==> config.mk <==
export PLATFORM = ihp-sg13g2
export DESIGN_NAME = walk_sensor_frontend_flat
export DESIGN_NICKNAME = d
export VERILOG_FILES = /design/src/rtl/walk_sensor_frontend_if.sv /design/src/rtl/walk_sensor_frontend.sv /design/src/flat_wrapper.sv
export SDC_FILE = /design/constraint.sdc
export NUM_CORES = 1
export LEC_CHECK = 0
export BUFFER_PORTS_ARGS = -buffer_cell sg13g2_buf_4
export CORE_UTILIZATION = 25
export DETAILED_ROUTE_END_ITERATION = 8
export RECOVER_POWER = 25
export SETUP_SLACK_MARGIN = 0.05
export SYNTH_ARGS = -nofsm -noshare
export SYNTH_HDL_FRONTEND = slang
export SYNTH_SLANG_ARGS = --single-unit
export TNS_END_PERCENT = 20
==> constraint.sdc <==
create_clock -name clk -period 1 [get_ports clk]
set_input_delay 0.05 -clock clk [delete_from_list [all_inputs] [get_ports clk]]
set_output_delay 0.05 -clock clk [all_outputs]
set_load 0.05 [all_outputs]
==> src/rtl/walk_sensor_frontend_if.sv <==
// rtl/walk_sensor_frontend_if.sv - bundle of walk/sensor front-end inputs and controller-facing outputs
interface walk_sensor_frontend_if;
  logic       tick;
  logic [3:0] wlk_raw;
  logic       sensor_raw;
  logic       walk_ack;
  logic       jam_clr;
  logic [3:0] walk_src;
  logic       walk_req;
  logic       sensor_db;
  logic       jam;

  modport master (
    output tick, wlk_raw, sensor_raw, walk_ack, jam_clr,
    input  walk_src, walk_req, sensor_db, jam
  );

  modport slave (
    input  tick, wlk_raw, sensor_raw, walk_ack, jam_clr,
    output walk_src, walk_req, sensor_db, jam
  );
endinterface

==> src/rtl/walk_sensor_frontend.sv <==
// rtl/walk_sensor_frontend.sv - synchronizes and debounces walk buttons and side-road sensor, latches walk requests and jam flag
module walk_sensor_frontend #(
  parameter int unsigned DB_TICKS  = 4,
  parameter int unsigned JAM_TICKS = 6
) (
  input logic                  clk,
  input logic                  rst,
  walk_sensor_frontend_if.slave bus
);

  localparam logic [7:0] DB_LIM  = 8'(DB_TICKS);
  localparam logic [7:0] JAM_LIM = 8'(JAM_TICKS);

  logic [4:0] raw;
  logic [4:0] sync1;
  logic [4:0] sync2;
  logic [4:0] db;
  logic [7:0] cnt [5];
  logic [3:0] db_prev;
  logic [3:0] rise;
  logic [3:0] walk_src;
  logic       walk_req;
  logic [7:0] jcnt;
  logic       jam;

  // bit 4 is the vehicle sensor, bits 3:0 the crossing buttons
  assign raw = {bus.sensor_raw, bus.wlk_raw};

  always_ff @(posedge clk or negedge rst) begin
    if (!rst) begin
      sync1 <= '0;
      sync2 <= '0;
    end else begin
      sync1 <= raw;
      sync2 <= sync1;
    end
  end

  always_ff @(posedge clk or negedge rst) begin
    if (!rst) begin
      db <= '0;
      for (int i = 0; i < 5; i++) cnt[i] <= '0;
    end else begin
      for (int i = 0; i < 5; i++) begin
        if (sync2[i] == db[i]) begin
          cnt[i] <= '0;
        end else if (bus.tick) begin
          if (cnt[i] + 8'd1 == DB_LIM) begin
            db[i]  <= ~db[i];
            cnt[i] <= '0;
          end else begin
            cnt[i] <= cnt[i] + 8'd1;
          end
        end
      end
    end
  end

  assign rise = db[3:0] & ~db_prev;

  // a press rising in the same clk as walk_ack survives the clear
  always_ff @(posedge clk or negedge rst) begin
    if (!rst) begin
      db_prev  <= '0;
      walk_src <= '0;
      walk_req <= 1'b0;
    end else begin
      db_prev  <= db[3:0];
      walk_src <= (bus.walk_ack ? 4'b0000 : walk_src) | rise;
      walk_req <= |walk_src;
    end
  end

  always_ff @(posedge clk or negedge rst) begin
    if (!rst) begin
      jcnt <= '0;
      jam  <= 1'b0;
    end else if (bus.jam_clr) begin
      jcnt <= '0;
      jam  <= 1'b0;
    end else if (!db[4]) begin
      jcnt <= '0;
    end else if (bus.tick && jcnt < JAM_LIM) begin
      jcnt <= jcnt + 8'd1;
      if (jcnt + 8'd1 == JAM_LIM) jam <= 1'b1;
    end
  end

  assign bus.walk_src  = walk_src;
  assign bus.walk_req  = walk_req;
  assign bus.sensor_db = db[4];
  assign bus.jam       = jam;

endmodule

==> src/flat_wrapper.sv <==
// flat-port wrapper written by rule: the top's interface ports become plain ports
module walk_sensor_frontend_flat 
#(
  parameter int unsigned DB_TICKS  = 4,
  parameter int unsigned JAM_TICKS = 6
)
  (clk, rst, bus_tick, bus_wlk_raw, bus_sensor_raw, bus_walk_ack, bus_jam_clr, bus_walk_src, bus_walk_req, bus_sensor_db, bus_jam);
  walk_sensor_frontend_if bus_i ();
  input logic clk;
  input logic rst;
  input wire logic [$bits(bus_i.tick)-1:0] bus_tick;
  input wire logic [$bits(bus_i.wlk_raw)-1:0] bus_wlk_raw;
  input wire logic [$bits(bus_i.sensor_raw)-1:0] bus_sensor_raw;
  input wire logic [$bits(bus_i.walk_ack)-1:0] bus_walk_ack;
  input wire logic [$bits(bus_i.jam_clr)-1:0] bus_jam_clr;
  output wire logic [$bits(bus_i.walk_src)-1:0] bus_walk_src;
  output wire logic [$bits(bus_i.walk_req)-1:0] bus_walk_req;
  output wire logic [$bits(bus_i.sensor_db)-1:0] bus_sensor_db;
  output wire logic [$bits(bus_i.jam)-1:0] bus_jam;
  assign bus_i.tick = bus_tick;
  assign bus_i.wlk_raw = bus_wlk_raw;
  assign bus_i.sensor_raw = bus_sensor_raw;
  assign bus_i.walk_ack = bus_walk_ack;
  assign bus_i.jam_clr = bus_jam_clr;
  assign bus_walk_src = bus_i.walk_src;
  assign bus_walk_req = bus_i.walk_req;
  assign bus_sensor_db = bus_i.sensor_db;
  assign bus_jam = bus_i.jam;
  walk_sensor_frontend #(.DB_TICKS(DB_TICKS), .JAM_TICKS(JAM_TICKS)) u_core (.clk(clk), .rst(rst), .bus(bus_i));
endmodule
Word level (Yosys, flattened, before mapping)
Cells that the tools add are included.
{ "word_totals": {"latch_bits": 0, "rom_bits": 0, "out_inout_bits": 7, "reg_bits": 73, "memories": 0, "elab_cells": 88, "input_bits": 10, "ram_bits": 0} }
{ "classes": {"n_reduce_logical": 16, "addsub": 6, "div": 0, "multipliers": 0, "n_shift": 0, "muxes": 23, "order_cmp": 1, "eq_ne": 12, "n_bitwise": 13} }
{ "ops": {"columns": ["operator", "n"], "rows": [
  ["$mux W8", 18],
  ["$add A8 B1 Y8 const B", 6],
  ["$eq A8 B3 Y1 const B", 6],
  ["$reduce_and A3 Y1", 6],
  ["$reduce_bool A2 Y1", 8],
  ["$not A1 Y1", 10],
  ["$lt A8 B3 Y1 const B", 1],
  ["$eq A1 B1 Y1", 5],
  ["$and A4 B4 Y4", 1],
  ["$mux W1", 4],
  ["$mux W4", 1],
  ["$not A4 Y4", 1],
  ["$or A4 B4 Y4", 1],
  ["$reduce_or A4 Y1", 1],
  ["$ne A3 B3 Y1 const B", 1],
  ["$logic_and A1 B1 Y1", 1]
]} }

Longest topological paths before layout
Gate-level depths: netlist (run 1).
{ "depth": {"word_depth": 6, "ltp_mapped": 5, "ltp_nobuf": 4} }

Worst setup path after synthesis (run 1)
OpenSTA, ideal clock, no wires.
{ "synth_timing": {"kind": "register to register", "from": "reg u_core.db[4]", "to": "reg u_core.jcnt[2]", "path_stages_with_launch": 5, "t_required_ns": 0.883, "path_buffers": 0, "arrival_time_ns": 0.791, "slack_ns": 0.092, "cell_sequence": "dfrbpq_1 -> nor2b_2 -> and2_1 -> nand3_1 -> nand2_1"} }
{ "synth_between": {"elab_chain_len": 2, "elab_cells_between_ends": 3} }
{ "synth_lines": {"columns": ["item", "line_no", "source"], "rows": [
  ["start: declaration", "walk_sensor_frontend.sv:17", "logic [4:0] db;"],
  ["start signal: indexed assignment", "walk_sensor_frontend.sv:49", "db[i] <= ~db[i];"],
  ["$mux W8", "walk_sensor_frontend.sv:81", "end else if (!db[4]) begin"],
  ["$mux W8", "walk_sensor_frontend.sv:78", "end else if (bus.jam_clr) begin"],
  ["end signal: assignment", "walk_sensor_frontend.sv:84", "jcnt <= jcnt + 8'd1;"],
  ["end: declaration", "walk_sensor_frontend.sv:23", "logic [7:0] jcnt;"]
]} }
Several ways; a longest one is shown, not always the timed one.
A chain may end at the register's enable or synchronous reset.

Final worst setup path (run 1)
{ "layout_timing": {"from": "reg u_core.cnt[28] (netlist bit)", "to": "reg u_core.db[1]"} }
{ "layout_between": {"elab_chain_len": 3} }
{ "layout_lines": {"columns": ["item", "line_no", "source"], "rows": [
  ["start: declaration", "walk_sensor_frontend.sv:18", "logic [7:0] cnt [5];"],
  ["start signal: indexed assignment", "walk_sensor_frontend.sv:52", "cnt[i] <= cnt[i] + 8'd1;"],
  ["$add A8 B1 Y8", "walk_sensor_frontend.sv:48", "if (cnt[i] + 8'd1 == DB_LIM) begin"],
  ["$eq A8 B3 Y1", "walk_sensor_frontend.sv:48", null],
  ["$reduce_and A3 Y1 (no source line)", null, null]
]} }
Every way passes these cells.

==> impl_metrics.yaml, run 1 <==
sta:
  fmax_mhz: 1085
  rsz0062_at_grt: "yes"
  drv_fanout: 1
  finalCritPeriodShare: 0.9219
  finalClockSkew_ns: 0.005404
  finalSetupViolCount: 0
  final.min_clock_period_ns: 0.9219
  hold_viol_final: 0
  slew_viol_final: 0
  max_slew_margin: 0.8658
  timing_worst_slew_pin_value_ns: 0.3365
  fin_setup_tns_ns: 0
run:
  maxCapViolations: 0
yosys:
  synthesis.instances: 280
  count_leader_synth: "sg13g2_dfrbpq_1"
  synth-seq-area-share: 0.6313
  netlist_area_before_placement_um2: 5665
  avgSynthCellArea_um2: 20.23
  synth_top_area_share: 0.6313
  yosysWarningCount: 1
  synth.ff_latch_count: 73
  netlist.top_cell.by_area: "sg13g2_dfrbpq_1"
  netlist_top_cells_count: "73 x sg13g2_dfrbpq_1, 46 x sg13g2_nor2_1, 23 x sg13g2_xnor2_1"
  yosys_most_used_dff: "sg13g2_dfrbpq_1"
  post_synth_main_area_contributors: "sg13g2_dfrbpq_1 63%, sg13g2_nor2_1 5.9%, sg13g2_xnor2_1 5.9%, sg13g2_xor2_1 4.6%, sg13g2_nand2_1 2.7%"
  postSynthNetCount: 290
  synthDistinctLibCells: 26
clock_tree:
  clock_sink_count: 73
  clk_root_buffer_cell: "sg13g2_buf_8"
  tritoncts_clock_tree: "done"
  cts.clk_slew.worst_paths_ns: 0.03
  h_tree_level_count: 4
  clock_path_buffers: 2
  post_cts_resize_count: 0
  cts_buffers: 17
  insertion_delay_to_the_later_sink_of_the_worst_skew_pair_ns: 0.29
final_layout:
  layout.nets: 355
  layout-drive-gt1-share: 0.1029
  insertedDiodeCount: 0
  sequential_cell_area_um2: 3576
  filler_cell_count: 1425
  finalInstanceArea_um2: 6976
  multi_input_area_um2: 1985
  area_growth_pct: 23.16
outcome:
  status: "finished, violations left"
  failed_checks: "fanout limit"
placed_design:
  port_buffers: 16
  gp_congestion: 0.4742
  detailed_place_hpwl_mm: 5.111
  post_dp_cell_area_um2: 6037
critical_path:
  crit_start: "u_core.cnt[28]"
  timing.reg2reg.worst_path_depth: 4
  critical_path_arrival_ns: 1.10
  worstSetupStartpointType: "register"
  worst-setup-path-type: "register to register"
  element_type_at_the_critical_path_end: "register"
  startpoint_of_the_most_critical_register_to_register_path: "u_core.cnt[28]"
  path_max_fanout: 4
  critical_path.reg2reg.endpoint: "u_core.db[1]"
  cp_data_required_time_ns: 1.17
  worst_reg2reg_setup_slack_ns: 0.08
worst_hold_path:
  hold_path_origin: "bus_tick"
  holdPathEnd: "u_core.cnt[8]"
  timing.hold.worst.class: "input pin to register"
  min_delay_path_depth: 4
detailed_routing:
  ant_nets: 0
  drc: 0
  drt-vias-per-instance: 5.717
  routed_wl_mm: 7.185
  detail_route.iter0.violations: 34
  route.vias.total: 2001
  drt-pass1-iter-count: 4
  wl_per_cell_um: 20.53
die:
  top_level_ports: 17
  die_height_um: 185.5
  nWellTaps: 0
  design.die.area_um2: 34420
  placement_rows: 39
  dieWidth_um: 185.5
  floorplan.initialDensity: 0.2558
  floorplan.core_area_um2: 22150
grt:
  grt_usage: 0.03257
  grt_start_max_net_pins: 17
  antenna_violations_before_repair: 0
  first_global_vias: 2225
  grt_overflow: 0
  grt_first_pass_wirelength_mm: 12.52
power:
  power_leakage_nw: 994.6
  highest_ir_drop_seen_on_vdd_uv: 7266
  cellPowerDensity_nw_per_um2: 1290
==> stage by stage <==
| stage | power [mW] | instances | util | hold slack (ns) | setup slack, ns |
|---|---|---|---|---|---|
| detailed placement | 5.685 | 315 | 0.2725 | 0.1423 | 0.07940 |
| global route | 9.357 | 350 | 0.3150 | 0.09733 | 0.007768 |
| CTS | 9.103 | 348 | 0.3147 | 0.08797 | 0.07406 |
| global placement | 5.663 | 315 | 0.2725 | 0.1428 | 0.1061 |
| floorplan | 5.338 | 280 | - | 0.08223 | 0.09196 |
| finish | 9.002 | 350 | 0.3150 | 0.09280 | 0.07807 |
==> metal layers <==
metal | GRT usage | wire length [µm] | up-vias
Metal5 | 0 | 0 | -
Metal4 | 0 | 60 | 0
Metal3 | 0.05918 | 3457 | 12
Metal2 | 0.07201 | 3666 | 865
Metal1 | - | - | 1124
==> worst max-delay path by stage <==
stage | end | slack (ns) | cells after the start
6_report | u_core.db[1] | 0.08 | 4
5_1_grt | u_core.db[2] | 0.008 | 4
4_1_cts | u_core.db[2] | 0.07 | 4
3_5_place_dp | u_core.db[2] | 0.08 | 4
3_3_place_gp | u_core.db[4] | 0.11 | 4
2_1_floorplan | u_core.jcnt[2] | 0.09 | 4
==> layout make-up <==
cell class / instances / area share
timing repair buffer: 48 / 0.07984
multi-input combinational: 192 / 0.2845
sequential: 73 / 0.5126
clock inverter: 7 / 0.005462
clock buffer: 17 / 0.1074
inverter: 13 / 0.01014
==> layout by cell type (no fill, tap or decap), types with 2 or more instances in the layout <==
cell	count
sg13g2_dfrbpq_1	73
sg13g2_nor2_1	46
sg13g2_xnor2_1	23
sg13g2_nand2_1	21
sg13g2_inv_1	20
sg13g2_xor2_1	18
sg13g2_buf_1	17
sg13g2_buf_16	16
sg13g2_nand3_1	12
sg13g2_buf_4	11
sg13g2_nand4_1	10
sg13g2_nand2b_1	9
sg13g2_dlygate4sd3_1	9
sg13g2_nor3_1	8
sg13g2_and2_1	8
sg13g2_mux2_1	6
sg13g2_a21oi_1	6
sg13g2_buf_2	6
sg13g2_o21ai_1	5
sg13g2_dlygate4sd2_1	5
sg13g2_nor4_1	4
sg13g2_nand3b_1	4
sg13g2_and3_1	4
sg13g2_nor2b_1	2
==> cells by family after synthesis <==
kind of cell              synth area share
and+or+nand+nor                     0.2066
DFF                                 0.6313
xor gates and xnor gates            0.1051
buffers and inverters              0.01826
AOI/OAI and AO/OA                  0.01953
muxes                              0.01922
==> critical path: stages (launching register included) <==
cell and delay [ns]:
sg13g2_dfrbpq_1 0.20, sg13g2_nor4_1 0.18, sg13g2_nand2b_1 0.11, sg13g2_nor3_1 0.14, sg13g2_mux2_1 0.18
==> registers in the layout, summed over array words and instances (netlist names) <==
signal	cells
u_core.sync1	5
u_core.db	5
u_core.jcnt	8
u_core.cnt	40
u_core.sync2	5
u_core.bus.walk_req	1
u_core.db_prev	4
u_core.bus.jam	1
u_core.bus.walk_src	4
==> report_power, final <==
group	total [mW]	internal (mW)	switching [mW]
Combinational	0.909	0.394	0.515
Sequential	4.74	4.53	0.209
Clock	3.35	2.41	0.940
==> repair_timing <==
item / in CTS / in global routing
hold buffers: 9 / 0
setup endpoints to repair: 0 / 9
endpoints found under the hold margin: 15 / 0
setup buffers: 0 / 2
No activity file was read; power rests on OpenSTA's default activity.
==> inputs of run 2 (changes only) <==
--- a/config.mk
+++ b/config.mk
@@ -10,6 +10,7 @@
 export DETAILED_ROUTE_END_ITERATION = 8
 export RECOVER_POWER = 25
 export SETUP_SLACK_MARGIN = 0.05
+export SLEW_MARGIN = 0
 export SYNTH_ARGS = -nofsm -noshare
 export SYNTH_HDL_FRONTEND = slang
 export SYNTH_SLANG_ARGS = --single-unit
==> constraint.sdc (replaced) <==
create_clock -name clk -period 0.9 [get_ports clk]
set_input_delay 0.045 -clock clk [delete_from_list [all_inputs] [get_ports clk]]
set_output_delay 0.045 -clock clk [all_outputs]
set_load 0.05 [all_outputs]
==> impl_metrics.yaml, run 2 (synthesis results as in run 1) <==
critical_path:
  cp_data_required_time_ns: 1.07
  critical_path_arrival_ns: 1.05
  element_type_at_the_critical_path_end: "register"
  worstSetupStartpointType: "register"
  worst-setup-path-type: "register to register"
  path_max_fanout: 3
final_layout:
  insertedDiodeCount: 0
  reg.largest.list: "u_core.cnt x40, u_core.jcnt x8"
  reg_with_most_ffs: "u_core.cnt"
  largest_register_ff_count: 40
  final_cells: 387
  layout.cells.most_common: "sg13g2_dfrbpq_1"
  layout-drive-gt1-share: 0.1912
  area_growth_pct: 31.39
  layout.nets: 384
  most-common-layout-cells: "57 x sg13g2_dfrbpq_1, 45 x sg13g2_nor2_1, 43 x sg13g2_buf_1"
sta:
  fmax_mhz: 1138
  finalClockSkew_ns: 0.002307
  finalSetupViolCount: 0
  timing_worst_slew_pin_value_ns: 0.3394
  final.min_clock_period_ns: 0.8789
  max_slew_margin: 0.8646
  finalCritPeriodShare: 0.9766
  rsz0062_at_grt: "yes"
  slew_viol_final: 0
  fin_setup_tns_ns: 0
  hold_viol_final: 0
  drv_fanout: 1
  final_worst_slack_ns: 0.02109
die:
  top_level_ports: 17
  design.die.area_um2: 34420
  dieWidth_um: 185.5
  floorplan.initialDensity: 0.2558
  floorplan.core_area_um2: 22150
  placement_rows: 39
  nWellTaps: 0
  die_height_um: 185.5
run:
  maxCapViolations: 0
detailed_routing:
  drc: 0
  metal3RoutedLength_mm: 3.721
  drt-vias-per-instance: 5.605
  ant_nets: 0
  wl_per_cell_um: 21.60
  metal4WireLength_um: 104
  routed_wl_mm: 8.360
  route.vias.total: 2169
  detail_route.iter0.violations: 64
  route.layer.metal2.wl_mm: 4.534
  drt-pass1-iter-count: 4
placed_design:
  gp_congestion: 0.4852
  port_buffers: 16
  post-place-cells: 335
  post-place-ws_ns: 0.001466
  detailed_place_hpwl_mm: 5.565
worst_hold_path:
  timing.hold.worst.class: "input pin to register"
grt:
  first_global_vias: 2306
  grt_first_pass_wirelength_mm: 13.56
  antenna_violations_before_repair: 0
  grt_overflow: 0
  grt_start_max_net_pins: 17
  grt_usage: 0.03490
power:
  swShare: 0.1909
  seqPwrFrac: 0.513
  pwr-share-comb: 0.110
  power_switching_mw: 1.970
  power_leakage_nw: 971.0
  cellPowerDensity_nw_per_um2: 1387
  clock_power_share: 0.377
  power.internal_mw: 8.351
  highest_ir_drop_seen_on_vdd_uv: 9668
clock_tree:
  clock_sink_count: 73
  clock_path_buffers: 2
  cts.clk_slew.worst_paths_ns: 0.03
  tritoncts_clock_tree: "done"
  cts_buffers: 17
  insertion_delay_to_the_later_sink_of_the_worst_skew_pair_ns: 0.29
  clk_root_buffer_cell: "sg13g2_buf_8"
  h_tree_level_count: 4
outcome:
  failed_checks: "fanout limit"
  status: "finished, violations left"
-- run 2: changes by cell type in the layout (fill, tap and decap cells not counted), sizes merged --
| cell | previous run | this run |
|---|---|---|
| buf | 51 | 88 |
-- run 2: what timing repair did --
action                                 4_1_cts  5_1_grt
pin swaps                                    4       20
setup endpoints to repair                   10       27
endpoints found under the hold margin       14        0
resized for setup                            5       32
setup buffers                                2        9
hold buffers                                 9        0
-- run 2: final timing paths --
| kind | startpoint | endpoint | slack [ns] | cells past startpoint |
|---|---|---|---|---|
| max in group asynchronous | rst | u_core.cnt[7] | 0.05 | 4 |
| setup reg to reg | u_core.cnt[11] | u_core.db[3] | 0.02 | 4 |
| setup / recovery | u_core.cnt[11] | u_core.db[3] | 0.02 | 4 |
| min in group asynchronous | rst | u_core.cnt[38] | 0.46 | 2 |
| hold reg to reg | u_core.sync1[3] | u_core.sync2[3] | 0.19 | 0 |
| hold / removal | bus_tick | u_core.cnt[32] | 0.04 | 4 |
-- run 2: cell type report --
cell class / instances / area, µm²
inverter: 13 / 70.76
fill: 1398 / 14710
timing repair buffer: 77 / 860.0
clock buffer: 25 / 807.4
clock inverter: 7 / 38.10
multi-input combinational: 192 / 2061
sequential: 73 / 3605
-- run 2: worst max-delay path: stages (launching register included) --
cell and delay, ns:
sg13g2_dfrbpq_2 0.19, sg13g2_or4_1 0.22, sg13g2_nor4_2 0.13, sg13g2_nand2_1 0.09, sg13g2_mux2_1 0.14
-- run 2: layer usage --
metal	part of all wire	global-route usage	vias up
Metal5	0	0	-
Metal4	0.012	0	0
Metal3	0.45	0.05969	16
Metal2	0.54	0.08190	958
Metal1	-	-	1195
-- run 2: metrics by stage --
step | hold slack, ns | power [mW] | utilization | instance area [µm²]
after floorplan | 0.07723 | 5.935 | - | 5666
after global placement | 0.1375 | 6.339 | 0.2810 | 6223
after detailed placement | 0.1373 | 6.376 | 0.2810 | 6223
after CTS | 0.02971 | 10.34 | 0.3278 | 7259
after global routing | 0.05186 | 10.71 | 0.3360 | 7443
final | 0.04224 | 10.32 | 0.3360 | 7443
-- run 2: power by group through the flow --
| stage | Clock, mW | Combinational, mW | Sequential (mW) |
|---|---|---|---|
| floorplan | 0 | 0.503 | 5.43 |
| global placement | 0 | 1.05 | 5.29 |
| detailed placement | 0 | 1.07 | 5.31 |
| CTS | 3.96 | 1.10 | 5.28 |
| global route | 4.12 | 1.25 | 5.34 |
| finish | 3.89 | 1.14 | 5.29 |
==> inputs of run 3 (changes only) <==
--- a/config.mk
+++ b/config.mk
@@ -7,6 +7,7 @@
 export LEC_CHECK = 0
 export BUFFER_PORTS_ARGS = -buffer_cell sg13g2_buf_4
 export CORE_UTILIZATION = 25
+export CTS_BUF_LIST = sg13g2_buf_4 sg13g2_buf_8
 export DETAILED_ROUTE_END_ITERATION = 8
 export RECOVER_POWER = 25
 export SETUP_SLACK_MARGIN = 0.05
==> impl_metrics.yaml, run 3 (synthesis results as in run 1) <==
outcome:
  status: "finished, violations left"
  failed_checks: "fanout limit"
clock_tree:
  cts_buffers: 17
  insertion_delay_to_the_later_sink_of_the_worst_skew_pair_ns: 0.22
  clock_sink_count: 73
  cts.clk_slew.worst_paths_ns: 0.03
  clock_path_buffers: 2
  h_tree_level_count: 4
  clk_root_buffer_cell: "sg13g2_buf_8"
  tritoncts_clock_tree: "done"
grt:
  grt_first_pass_wirelength_mm: 13.36
  first_global_vias: 2273
  grt_overflow: 0
  grt_usage: 0.03404
  grt_start_max_net_pins: 17
  antenna_violations_before_repair: 0
die:
  design.die.area_um2: 34420
  dieWidth_um: 185.5
  die_height_um: 185.5
  top_level_ports: 17
  floorplan.initialDensity: 0.2558
  placement_rows: 39
  nWellTaps: 0
  floorplan.core_area_um2: 22150
sta:
  final_worst_slack_ns: 0.02116
  timing_worst_slew_pin_value_ns: 0.3289
  final.min_clock_period_ns: 0.8788
  max_slew_margin: 0.8688
  finalClockSkew_ns: 0.003408
  drv_fanout: 1
  finalCritPeriodShare: 0.9765
  rsz0062_at_grt: "yes"
  finalSetupViolCount: 0
  fmax_mhz: 1138
  hold_viol_final: 0
  hold_slack_ns: 0.03110
  fin_setup_tns_ns: 0
  slew_viol_final: 0
critical_path:
  path_max_fanout: 2
  worst_reg2reg_setup_slack_ns: 0.02
  element_type_at_the_critical_path_end: "register"
  critical_path.reg2reg.endpoint: "u_core.cnt[31]"
  worst-setup-path-type: "register to register"
  startpoint_of_the_most_critical_register_to_register_path: "u_core.cnt[29]"
  cp_data_required_time_ns: 0.99
  timing.reg2reg.worst_path_depth: 5
  worstSetupStartpointType: "register"
  critical_path_arrival_ns: 0.97
power:
  cellPowerDensity_nw_per_um2: 1248
  power_leakage_nw: 986.8
  highest_ir_drop_seen_on_vdd_uv: 9608
final_layout:
  layout.nets: 376
  postLayoutCoreUtil: 0.3145
  layout-drive-gt1-share: 0.1926
  largest_register_ff_count: 40
  insertedDiodeCount: 0
  reg_with_most_ffs: "u_core.cnt"
  layout.cells.most_common: "sg13g2_dfrbpq_1"
  area_growth_pct: 22.97
  most-common-layout-cells: "59 x sg13g2_dfrbpq_1, 44 x sg13g2_nor2_1, 36 x sg13g2_buf_1"
  reg.largest.list: "u_core.cnt x40, u_core.jcnt x8"
placed_design:
  detailed_place_hpwl_mm: 5.565
  port_buffers: 16
  gp_congestion: 0.4852
  post-place-ws_ns: 0.001466
detailed_routing:
  drc: 0
  drt-vias-per-instance: 5.546
  drt-pass1-iter-count: 4
  route.vias.total: 2102
  ant_nets: 0
  wl_per_cell_um: 21.21
  routed_wl_mm: 8.040
  detail_route.iter0.violations: 78
run:
  maxCapViolations: 0
worst_hold_path:
  hold_path_origin: "bus_jam_clr"
  timing.hold.worst.class: "input pin to register"
  holdPathEnd: "u_core.bus.jam"
  min_delay_path_depth: 3
-- run 3: cell count changes in the layout (fill, tap and decap cells not counted), moves of 4 or more --
cell,change
sg13g2_buf_16,-16
sg13g2_buf_8,+15
sg13g2_inv_1,+8
sg13g2_buf_1,-7
sg13g2_dlygate4sd2_1,-5
sg13g2_buf_2,-4
sg13g2_buf_4,+4
-- run 3: where the power goes --
part | switching [mW] | internal [mW]
registers | 0.229 | 5.06
clock network | 0.893 | 1.42
logic | 0.612 | 0.472
-- run 3: worst max-delay path by stage --
stage	to	start	slack, ns	cells after the start
3_5_place_dp	u_core.db[0]	u_core.cnt[36]	0.001	4
3_3_place_gp	u_core.cnt[14]	u_core.cnt[9]	0.02	5
6_report	u_core.cnt[31]	u_core.cnt[29]	0.02	5
4_1_cts	u_core.db[3]	u_core.cnt[11]	0.03	4
2_1_floorplan	u_core.cnt[15]	u_core.cnt[10]	0.05	4
5_1_grt	u_core.cnt[31]	u_core.cnt[29]	-0.02	5
-- run 3: stage by stage --
step	instance area, µm²	std cells	power, mW
finish	6965	379	8.694
detailed placement	6223	335	6.376
CTS	6862	376	8.742
floorplan	5666	280	5.935
global route	6965	379	9.061
global placement	6223	335	6.339
-- run 3: critical path, stage by stage (launching register included) --
cell and delay [ns]:
sg13g2_dfrbpq_1 0.19, sg13g2_buf_2 0.09, sg13g2_nand4_1 0.16, sg13g2_nor3_2 0.14
sg13g2_xnor2_1 0.12, sg13g2_nor2_1 0.05
-- run 3: what timing repair did --
action / in CTS / in global routing
endpoints found under the hold margin: 9 / 0
setup buffers: 3 / 3
resized for setup: 5 / 30
hold buffers: 6 / 0
setup endpoints to repair: 11 / 29
pin swaps: 3 / 17
-- run 3: per-layer routing --
layer	GRT usage	wire length [µm]
Metal5	0	0
Metal2	0.08073	4378
Metal3	0.05755	3595
Metal4	0	66
-- run 3: layout make-up --
cell class | instances | area, µm²
multi-input combinational | 192 | 2067
fill | 1438 | 15180
sequential | 73 | 3602
clock buffer | 17 | 401.0
timing repair buffer | 69 | 743.9
clock inverter | 15 | 81.65
inverter | 13 | 70.76
